`src/rtl/trisc_loader_if.sv`:
```
// trisc_loader_if: byte-stream handshake into the loader and the RAM
// write bus coming out of it. The slave modport is the loader side; the
// master modport is the stream producer / RAM observer side.
interface trisc_loader_if #(
  parameter int ADDR_W = 4,
  parameter int DATA_W = 8
);
  logic              in_valid;
  logic [DATA_W-1:0] in_data;
  logic              in_ready;
  logic [ADDR_W-1:0] ram_addr;
  logic [DATA_W-1:0] ram_data;
  logic              ram_wren;

  modport master (
    output in_valid, in_data,
    input  in_ready, ram_addr, ram_data, ram_wren
  );

  modport slave (
    input  in_valid, in_data,
    output in_ready, ram_addr, ram_data, ram_wren
  );
endinterface

```
`src/rtl/trisc_loader.sv`:
```
// trisc_loader: receives a program image as a byte stream (header N, then
// N data bytes), writes it into the 16-word TRISC RAM through the load-mode
// path and releases the core with a one-cycle cpu_start pulse.
// Optional feature macro: TRISC_LOADER_CHECKSUM_EN adds a trailing 8-bit
// checksum byte (sum of data bytes mod 256); a mismatch ends in the error
// state instead of starting the core.
module trisc_loader #(
  parameter int ADDR_W    = 4,
  parameter int DATA_W    = 8,
  parameter int MAX_WORDS = 16
) (
  input  logic           sysclock,
  input  logic           sysreset,
  input  logic           load,
  trisc_loader_if.slave  bus,
  output logic           load_mode,
  output logic           cpu_start,
  output logic           busy,
  output logic           done,
  output logic           error
);

`ifdef TRISC_LOADER_CHECKSUM_EN
  typedef enum logic [2:0] {
    st_idle, st_hdr, st_data, st_drain, st_start, st_err, st_csum
  } state_t;
`else
  typedef enum logic [2:0] {
    st_idle, st_hdr, st_data, st_drain, st_start, st_err
  } state_t;
`endif

  state_t state_reg, state_next;

  // Word count and index are one bit wider than the address so that a
  // full 16-word image can be represented.
  logic [ADDR_W:0]   count_reg, count_next;
  logic [ADDR_W:0]   idx_reg, idx_next;
  logic [ADDR_W-1:0] addr_reg, addr_next;
  logic [DATA_W-1:0] data_reg, data_next;
  logic              wren_reg, wren_next;
  logic              done_reg, done_next;
  logic              error_reg, error_next;
`ifdef TRISC_LOADER_CHECKSUM_EN
  logic [DATA_W-1:0] sum_reg, sum_next;
`endif

  logic in_ready_int;
  logic accept;
  logic hdr_ok;
  logic last_byte;

  // Next-state logic, datapath next values and state-decoded outputs.
  always_comb begin
    state_next = state_reg;
    count_next = count_reg;
    idx_next   = idx_reg;
    addr_next  = addr_reg;
    data_next  = data_reg;
    wren_next  = 1'b0;
    done_next  = done_reg;
    error_next = error_reg;
`ifdef TRISC_LOADER_CHECKSUM_EN
    sum_next   = sum_reg;
`endif

    in_ready_int = (state_reg == st_hdr) || (state_reg == st_data)
`ifdef TRISC_LOADER_CHECKSUM_EN
                   || (state_reg == st_csum)
`endif
                   ;
    load_mode = in_ready_int || (state_reg == st_drain);
    cpu_start = (state_reg == st_start);
    busy      = (state_reg != st_idle);

    accept    = bus.in_valid && in_ready_int;
    hdr_ok    = (bus.in_data != '0) && (bus.in_data <= DATA_W'(MAX_WORDS));
    last_byte = ((idx_reg + (ADDR_W+1)'(1)) == count_reg);

    case (state_reg)
      st_idle: begin
        if (load) begin
          state_next = st_hdr;
          idx_next   = '0;
          done_next  = 1'b0;
          error_next = 1'b0;
`ifdef TRISC_LOADER_CHECKSUM_EN
          sum_next   = '0;
`endif
        end
      end
      st_hdr: begin
        if (accept) begin
          if (hdr_ok) begin
            count_next = bus.in_data[ADDR_W:0];
            state_next = st_data;
          end else begin
            // Flag is raised on the transition so it is visible in the
            // first cycle after the bad header.
            error_next = 1'b1;
            state_next = st_err;
          end
        end
      end
      st_data: begin
        if (accept) begin
          addr_next = idx_reg[ADDR_W-1:0];
          data_next = bus.in_data;
          wren_next = 1'b1;
          idx_next  = idx_reg + (ADDR_W+1)'(1);
`ifdef TRISC_LOADER_CHECKSUM_EN
          sum_next  = sum_reg + bus.in_data;
          if (last_byte) state_next = st_csum;
`else
          if (last_byte) state_next = st_drain;
`endif
        end
      end
      // Holds load_mode for the cycle in which the last write lands.
      st_drain: begin
        state_next = st_start;
        done_next  = 1'b1;
      end
`ifdef TRISC_LOADER_CHECKSUM_EN
      st_csum: begin
        if (accept) begin
          if (bus.in_data == sum_reg) begin
            state_next = st_start;
            done_next  = 1'b1;
          end else begin
            state_next = st_err;
            error_next = 1'b1;
          end
        end
      end
`endif
      st_start: state_next = st_idle;
      st_err:   state_next = st_idle;
      default:  state_next = st_idle;
    endcase
  end

  // State register.
  always_ff @(posedge sysclock) begin
    if (sysreset) state_reg <= st_idle;
    else          state_reg <= state_next;
  end

  // Datapath registers: counters, registered RAM write port, sticky flags.
  always_ff @(posedge sysclock) begin
    if (sysreset) begin
      count_reg <= '0;
      idx_reg   <= '0;
      addr_reg  <= '0;
      data_reg  <= '0;
      wren_reg  <= 1'b0;
      done_reg  <= 1'b0;
      error_reg <= 1'b0;
`ifdef TRISC_LOADER_CHECKSUM_EN
      sum_reg   <= '0;
`endif
    end else begin
      count_reg <= count_next;
      idx_reg   <= idx_next;
      addr_reg  <= addr_next;
      data_reg  <= data_next;
      wren_reg  <= wren_next;
      done_reg  <= done_next;
      error_reg <= error_next;
`ifdef TRISC_LOADER_CHECKSUM_EN
      sum_reg   <= sum_next;
`endif
    end
  end

  assign bus.in_ready = in_ready_int;
  assign bus.ram_addr = addr_reg;
  assign bus.ram_data = data_reg;
  assign bus.ram_wren = wren_reg;
  assign done         = done_reg;
  assign error        = error_reg;

endmodule
```
`src/flat_wrapper.sv`:
```
// flat-port wrapper written by rule: the top's interface ports become plain ports
module trisc_loader_flat 
#(
  parameter int ADDR_W    = 4,
  parameter int DATA_W    = 8,
  parameter int MAX_WORDS = 16
)
  (sysclock, sysreset, load, load_mode, cpu_start, busy, done, error, bus_in_valid, bus_in_data, bus_in_ready, bus_ram_addr, bus_ram_data, bus_ram_wren);
  trisc_loader_if #(.ADDR_W(ADDR_W), .DATA_W(DATA_W)) bus_i ();
  input  logic sysclock;
  input  logic sysreset;
  input  logic load;
  output logic load_mode;
  output logic cpu_start;
  output logic busy;
  output logic done;
  output logic error;
  input wire logic [$bits(bus_i.in_valid)-1:0] bus_in_valid;
  input wire logic [$bits(bus_i.in_data)-1:0] bus_in_data;
  output wire logic [$bits(bus_i.in_ready)-1:0] bus_in_ready;
  output wire logic [$bits(bus_i.ram_addr)-1:0] bus_ram_addr;
  output wire logic [$bits(bus_i.ram_data)-1:0] bus_ram_data;
  output wire logic [$bits(bus_i.ram_wren)-1:0] bus_ram_wren;
  assign bus_i.in_valid = bus_in_valid;
  assign bus_i.in_data = bus_in_data;
  assign bus_in_ready = bus_i.in_ready;
  assign bus_ram_addr = bus_i.ram_addr;
  assign bus_ram_data = bus_i.ram_data;
  assign bus_ram_wren = bus_i.ram_wren;
  trisc_loader #(.ADDR_W(ADDR_W), .DATA_W(DATA_W), .MAX_WORDS(MAX_WORDS)) u_core (.sysclock(sysclock), .sysreset(sysreset), .load(load), .bus(bus_i), .load_mode(load_mode), .cpu_start(cpu_start), .busy(busy), .done(done), .error(error));
endmodule
```
`config.mk`:
```
export PLATFORM = asap7
export DESIGN_NAME = trisc_loader_flat
export DESIGN_NICKNAME = d
export VERILOG_FILES = /design/src/rtl/trisc_loader_if.sv /design/src/rtl/trisc_loader.sv /design/src/flat_wrapper.sv
export SDC_FILE = /design/constraint.sdc
export NUM_CORES = 1
export LEC_CHECK = 0
export BUFFER_PORTS_ARGS = -buffer_cell BUFx2_ASAP7_75t_R
export CAP_MARGIN = 15
export CORE_UTILIZATION = 34
export CORNER = TC
export DETAILED_ROUTE_END_ITERATION = 7
export MAX_ROUTING_LAYER = M5
export PLACE_DENSITY_LB_ADDON = 0.08
export SETUP_SLACK_MARGIN = 30.0
export SKIP_CTS_REPAIR_TIMING = 1
export SLEW_MARGIN = 20
export SYNTH_ARGS = -nofsm -noshare
export SYNTH_HDL_FRONTEND = slang
export SYNTH_SLANG_ARGS = --single-unit
```
`constraint.sdc`:
```
# times in ps, capacitances in fF
create_clock -name sysclock -period 725 [get_ports sysclock]
set_input_delay 108.75 -clock sysclock [delete_from_list [all_inputs] [get_ports sysclock]]
set_output_delay 108.75 -clock sysclock [all_outputs]
set_load 5 [all_outputs]
```
# Yosys cells after proc, flatten, opt, wreduce, memory -nomap -nowiden
# Cells that the tools add are included.
# word_totals
regBits	28
latchBits	0
ramBits	0
rom_bits	0
in_bits	12
out_inout_bits	19
wordCells	53
memories	0
# op_classes
n_addsub	1
n_mul	0
div	0
n_lt_le_gt_ge	1
n_eq_ne	10
shift	0
n_mux	15
bitwise_logic	1
reduce_logical	17
# op_table
op	n
3-bit two-way mux	5
3-bit one-hot mux with 4 select lines	1
5-bit two-way mux	2
5-bit one-hot mux with 2 select lines	1
8-bit by 5-bit <= comparator with 1-bit output (second input constant)	1
4-bit AND reduction	2
8-bit nonzero test	1
3-bit by 2-bit == test with 1-bit output (second input constant)	2
2-bit by 1-bit != test with 1-bit output (second input constant)	3
3-bit AND reduction	2
2-bit nonzero test	3
5-bit by 1-bit adder with 5-bit output (second input constant)	1
5-bit == test	1
1-bit two-way mux	4
2-bit != test (second input constant)	2
1-bit one-hot mux with 2 select lines	2
2-bit AND reduction	2
3-bit by 1-bit == test with 1-bit output (second input constant)	1
3-bit == test (second input constant)	1
3-bit zero test	1
3-bit nonzero test	1
1-bit logical AND	2
1-bit logical OR	2
2-bit OR reduction	1
1-bit inverter	1

# Longest topological paths before layout
# Gate-level depths: netlist of run 1.
# logic_depth
word_depth	5
ltp_mapped	6
ltp_nobuf	5

# Worst setup path before layout of run 1
# Ideal clock, no wire load.
# synth_timing
kind	in2reg
startpoint	input port bus_in_data[3]
endpoint	register u_core.count_reg[1]
setup_ps	20.1
arrival_time_ps	279.1
t_required_ps	704.9
path_slack_ps	425.8
stages	6
path_buffers	1
cell_sequence	OR4x1 -> XNOR2x1 -> OR4x1 -> BUFx3 -> NAND2x1 -> OA211x2
# synth_via
elab_chain_cells	3
word_cells_on_any_way	4
classes_between	order compare: 1; reduce/logical: 3
# synth_rtl
item	line	rtl
start, declared	flat_wrapper.sv:19	input wire logic [$bits(bus_i.in_data)-1:0] bus_in_data;
8-bit by 5-bit <= comparator with 1-bit output or 8-bit nonzero test (tied branches)	trisc_loader.sv:77	hdr_ok = (bus.in_data != '0) && (bus.in_data <= DATA_W'(MAX_WORDS));
1-bit logical AND *	trisc_loader.sv:77	
3-bit AND reduction (no line) *	-	
end signal, assigned	trisc_loader.sv:163	count_reg <= count_next;
end, declared	trisc_loader.sv:37	logic [ADDR_W:0] count_reg, count_next;
# Mark *: on every way between the ends. The rest lies on a longest branch, timed or not.
# A chain may end at the register's enable or synchronous reset.

# Worst setup path after layout of run 1
# layout_timing
startpoint	register u_core.state_reg[1]
endpoint	output port bus_in_ready
# layout_via
elab_chain_cells	2
word_cells_on_any_way	3
classes_between	eq/ne: 2; reduce/logical: 1
# layout_rtl
item	line	rtl
start, declared	trisc_loader.sv:33	state_t state_reg, state_next;
start signal, assigned	trisc_loader.sv:145	if (sysreset) state_reg <= st_idle;
start signal, assigned	trisc_loader.sv:146	else state_reg <= state_next;
3-bit by 1-bit == test with 1-bit output or 3-bit by 2-bit == test with 1-bit output (tied branches)	trisc_loader.sv:67	in_ready_int = (state_reg == st_hdr) || (state_reg == st_data)
1-bit logical OR *	trisc_loader.sv:67	
end, declared	flat_wrapper.sv:20	output wire logic [$bits(bus_i.in_ready)-1:0] bus_in_ready;
# Marks and branches as above.

==> flow_metrics.tcl, run 1 <==
set metrics [dict create \
    holdWs_ps 66.34 \
    switching_share 0.3934 \
    dp.cells 240 \
    num-fill-cells 309 \
    whs_path_depth 2 \
    clk_pin_slew_ps 49 \
    grt_start_max_net_pins 25 \
    timing.fmax_ghz 2.797 \
    hold_viol_final 0 \
    grt_usage 0.06659 \
    setup_slack_ps 367.4 \
    synthArstFlopShare 0 \
    wl_um 395 \
    synth_comb_area_leader "compound AO/OA/AOI/OAI gates" \
    start_kind "flip-flop" \
    wire_per_inst_um 1.619 \
    hp-class "in -> reg" \
    p_sw_mw 0.05852 \
    gr-total-overflow 0 \
    final_area_um2 24.04 \
    synth.distinct_cells 26 \
    route.detailed.drc 0 \
    htree_levels 1 \
    post-route-period-util 0.4932 \
    total_power_mw 0.1487 \
    drtIter0Drc 52 \
    routabilityCongestion 0.5889 \
    ant_nets 0 \
    synth_flop_cell "DFFHQNx1" \
    cts_tree "built" \
    peakVddDrop_uv 1208 \
    worstPathRequired_ps 616 \
    final_util 0.4118 \
    antennaDiodeCount 0 \
    die_w_um 9.786 \
    place_area_um2 23.75 \
    p_leak_nw 22.40 \
    yosys.area.top_type "DFFHQNx1" \
    coreArea_um2 58.38 \
    grt_pass1_wl_um 640 \
    die_h_um 9.786 \
    synth_fp_nets 174 \
    worst_pin_slew_ps 138.1 \
    intPower_mw 0.09020 \
    synthAdderAreaFrac 0 \
    boundaryPins 31 \
    synth_xor_area_frac 0.05587 \
    synth_cells 162 \
    numCtsBuffers 3 \
    outcome "finished clean" \
    netlist_area_um2 20.62 \
    die_area_um2 95.77 \
    rsz0062_at_grt "false" \
    area_delta_synth_final_pct 16.62 \
    arrival_ps 249 \
    vias 1482 \
    synth-compound-area-share 0.2383 \
    cts_sinks 28 \
    yosys.area_share.simple 0.2164 \
    grt_pass1_vias 1377 \
    cts_buffer_depth 2 \
    vias_per_cell 6.074 \
    largest_reg_flops 8 \
    skew_ps 6.329 \
    ys_seq_area_frac 0.3960 \
    nets 201 \
    ys_ff_latch 28 \
    cts-root-buf "BUFx2" \
    dp_slack_ps 386.9 \
    min_period_ps 357.6 \
    end_kind "primary output" \
    combPwrFrac 0.444 \
    dp.final_hpwl_um 294.2 \
    portBuffers 30 \
    max_slew_margin 0.5685 \
    reg2reg_depth 5 \
    fp-row-count 28 \
    critPathMaxFanout 7 \
    drt_pass1_iterations 2 \
    drv_slew 0 \
    maxCapViolCount 0 \
    drive_gt1_frac 0.4681 \
    yosysTopAreaCellShare 0.3960 \
    synthTopCellsByArea "DFFHQNx1, OA211x2, NAND2x1" \
    fin_setup_tns_ps 0 \
    start_util 0.3531 \
    syn-mean-instance-area_um2 0.1273 \
    path_class "reg -> out" \
    final_cells 244 \
    setup_violations 0 \
    clk_latency_ps 54 \
    seqPwrFrac 0.425 \
    power.share.clock 0.131 \
    power.density_nw_per_um2 6187 \
    ys.warnings.count 1 \
]
[synthesized netlist by cell type, drive strengths merged (2+ instances only)]
master  count
AND2        3
AND3        4
AND4        2
AO21        4
AOI21       3
BUF         8
DFFHQN     28
INV        28
NAND2      15
NOR2        3
OA21        7
OA211      27
OAI21       3
OR2         9
OR3         5
OR4         4
XNOR2       7
[cells in the final DEF (no fill, tap or decap), types with 4 or more instances in the layout]
cell	n
BUFx2	33
DFFHQNx1	28
INVx1	27
OA211x2	27
NAND2x1	15
OR2x2	8
OA21x2	7
XNOR2x2	5
AND3x1	4
OR3x1	4
AO21x1	4
[critical path, stage by stage, from the launching register on]
cell      delay, ps
DFFHQNx1         82
INVx1            35
NAND2x1          35
NAND2x1          14
BUFx2            29
[worst paths after layout]
check	end	slack, ps	startpoint
worst max-delay path	bus_in_ready	367	u_core.state_reg[1]
worst max register to register	u_core.idx_reg[1]	438	u_core.state_reg[1]
worst min-delay path	u_core.idx_reg[4]	66	sysreset
worst min register to register	u_core.idx_reg[4]	74	u_core.idx_reg[4]
[power by group through the flow]
stage	combinational (mW)	sequential (mW)	clock, mW
after floorplan	0.0527	0.0649	0
after global placement	0.0661	0.0656	0
after detailed placement	0.0663	0.0655	0
after CTS	0.0665	0.0632	0.0201
after global routing	0.0688	0.0637	0.0209
final	0.0660	0.0632	0.0195
[metal layers]
layer,wire length (um),GRT usage
M2,164,0.1084
M4,20,0.01550
M6,0,-
M3,186,0.1011
M7,0,-
M5,25,0.02489
[cells by family (layout without fill, tap and decap cells)]
group,after synthesis,in the layout
AND/OR/NAND/NOR,47,47
AO/OA/AOI/OAI,44,44
buffers and inverters,36,62
flip-flops,28,28
XOR/XNOR,7,7
[final cells by class]
class / instances / area (um2) / share of cell area
multi-input cells: 98 / 10.53 / 0.4378
well taps: 56 / 1.633 / 0.06792
flip-flops and latches: 28 / 8.165 / 0.3396
inverters: 28 / 1.239 / 0.05155
clock inverters: 1 / 0.07290 / 0.003032
repair buffers: 30 / 2.187 / 0.09096
clock buffers: 3 / 0.2187 / 0.009096
Note: power is estimated with default switching activity, not from simulation.
==> run 2: changes to the inputs <==
--- a/config.mk
+++ b/config.mk
@@ -5,6 +5,7 @@
 export SDC_FILE = /design/constraint.sdc
 export NUM_CORES = 1
 export LEC_CHECK = 0
+export ABC_AREA = 1
 export BUFFER_PORTS_ARGS = -buffer_cell BUFx2_ASAP7_75t_R
 export CAP_MARGIN = 15
 export CORE_UTILIZATION = 34
==> constraint.sdc (replaced) <==
# times in ps, capacitances in fF
create_clock -name sysclock -period 350 [get_ports sysclock]
set_input_delay 52.5 -clock sysclock [delete_from_list [all_inputs] [get_ports sysclock]]
set_output_delay 52.5 -clock sysclock [all_outputs]
set_load 5 [all_outputs]
==> flow_metrics.tcl, run 2 <==
set metrics [dict create \
    outcome "finished clean" \
    route.detailed.drc 0 \
    final_area_um2 26.45 \
    drv_slew 0 \
    ys_ff_latch 28 \
    numCtsBuffers 3 \
    antennaDiodeCount 0 \
    boundaryPins 31 \
    fin_setup_tns_ps 0 \
    wl_m4_um 22 \
    dp.final_hpwl_um 313.6 \
    wl_m3_um 177 \
    total_power_mw 0.3422 \
    worstPathRequired_ps 298 \
    coreArea_um2 63.42 \
    r2r_start "u_core.state_reg[0]" \
    skew_ps 5.247 \
    min_period_ps 287.8 \
    cpMostUsedCell "NAND2x2" \
    worst_pin_slew_ps 95.05 \
    dp.cells 263 \
    holdWs_ps 4.428 \
    hp-class "in -> reg" \
    ys_seq_area_frac 0.3608 \
    netlist_area_um2 22.63 \
    start_kind "flip-flop" \
    rr_endpoint "u_core.idx_reg[2]" \
    ant_nets 0 \
    syn-mean-instance-area_um2 0.1264 \
    whs_endpoint "u_core.state_reg[0]" \
    whs_path_depth 2 \
    timing.fmax_ghz 3.474 \
    multi_input_area_um2 12.32 \
    nets 222 \
    min_from "sysreset" \
    wl_um 395 \
    fp-row-count 29 \
    final_cell_mix "INVx1, BUFx2, OA21x2" \
    grt_pass1_vias 1549 \
    drtIter0Drc 20 \
    routabilityCongestion 0.5358 \
    synth_common_cells "INVx1, OA21x2, DFFHQNx1" \
    synth_most_common_cell "INVx1" \
    htree_levels 1 \
    setup_violations 0 \
    cp_slowest_cell "DFFHQNx1" \
    synth_fp_nets 191 \
    vias 1525 \
    reg2reg_depth 7 \
    grt_pass1_wl_um 684 \
    max_slew_margin 0.7030 \
    synth.distinct_cells 28 \
    yosys.area.top_type "DFFHQNx1" \
    dp_slack_ps 79.29 \
    clk_latency_ps 53 \
    final_util 0.4170 \
    power.density_nw_per_um2 12940 \
    largest_reg_flops 8 \
    hold_viol_final 0 \
    ff2ff_setup_slack_ps 72 \
    cts_buffer_depth 2 \
    arrival_ps 235 \
    post-route-period-util 0.8224 \
    die_area_um2 103.2 \
    gr-total-overflow 0 \
    rsz0062_at_grt "false" \
    grt_usage 0.06760 \
    peakVddDrop_uv 2290 \
    vias_per_cell 5.712 \
    start_util 0.3568 \
    place_area_um2 26.16 \
    num-fill-cells 349 \
    wire_per_inst_um 1.479 \
    p_leak_nw 24.66 \
    path_cells "AND2x4 > NAND2x2 > NAND2x2 > BUFx2" \
    area.sequential_um2 8.165 \
    final_cells 267 \
    drt_pass1_iterations 2 \
    path_class "reg -> out" \
    setup_slack_ps 62.17 \
    end_kind "primary output" \
    portBuffers 30 \
    critPathMaxFanout 5 \
    cts_sinks 28 \
    die_w_um 10.16 \
    yosysTopAreaCellShare 0.3608 \
    area_delta_synth_final_pct 16.88 \
    synth_cells 179 \
    drive_gt1_frac 0.4450 \
    ys.warnings.count 1 \
    maxCapViolCount 0 \
    synthTopCellsByArea "DFFHQNx1, OA21x2, INVx1" \
    cts_tree "built" \
    cts-root-buf "BUFx2" \
    grt_start_max_net_pins 20 \
    synthArstFlopShare 0 \
    die_h_um 10.16 \
    synth_flop_cell "DFFHQNx1" \
    wl_m2_um 179 \
    critPathMaxStageDelay_ps 86 \
    clk_pin_slew_ps 51 \
]
[run 2: changes by cell type after synthesis, moves of 7 or more]
cell,change
OA211x2,-26
NAND2x1,-7
AOI21x1,+7
OA21x2,+22
[run 2: final cells by class]
cell class	count	share of cell area
sequential	28	0.3087
multi-input combinational	110	0.4658
clock buffer	3	0.008269
clock inverter	1	0.002756
tap	58	0.06395
inverter	35	0.05899
timing repair buffer	32	0.09151
[run 2: kinds of logic (layout without fill, tap and decap cells)]
logic type	Yosys count	count (layout)	share of synthesized area
AO/OA/AOI/OAI	58	58	0.2758
XOR/XNOR	4	4	0.02899
buffers and inverters	41	71	0.09472
flip-flops	28	28	0.3608
AND/OR/NAND/NOR	48	48	0.2397
[run 2: routing by layer]
layer / part of all wire / track usage / up-vias
M1: - / - / 629
M2: 0.45 / 0.1190 / 828
M3: 0.45 / 0.1003 / 49
M4: 0.056 / 0.01410 / 19
M5: 0.041 / 0.01973 / 0
M6: 0 / - / 0
M7: 0 / - / -
[run 2: how the worst max path moves through the flow]
stage | startpoint | cells past startpoint | slack [ps] | to
2_1_floorplan | u_core.state_reg[0] | 7 | 106 | u_core.state_reg[2]
3_3_place_gp | u_core.state_reg[0] | 7 | 80 | u_core.idx_reg[0]
3_5_place_dp | u_core.state_reg[0] | 7 | 79 | u_core.idx_reg[0]
4_1_cts | u_core.state_reg[0] | 4 | 60 | bus_in_ready
5_1_grt | u_core.state_reg[0] | 4 | 55 | bus_in_ready
6_report | u_core.state_reg[0] | 4 | 62 | bus_in_ready
[run 2: where the power goes]
group	total, mW	leakage (nW)	internal, mW	switching, mW
clock network	0.0406	0.281	0.0102	0.0303
logic	0.170	18.2	0.0711	0.0991
registers	0.131	6.18	0.120	0.0112
total	0.342	24.7	0.202	0.141
[run 2: worst max-delay path: cells and delay by family (launching register included)]
kind                   cells  cell delay [ps]
and+or+nand+nor            3               66
DFF                        1               86
buffers and inverters      1               29
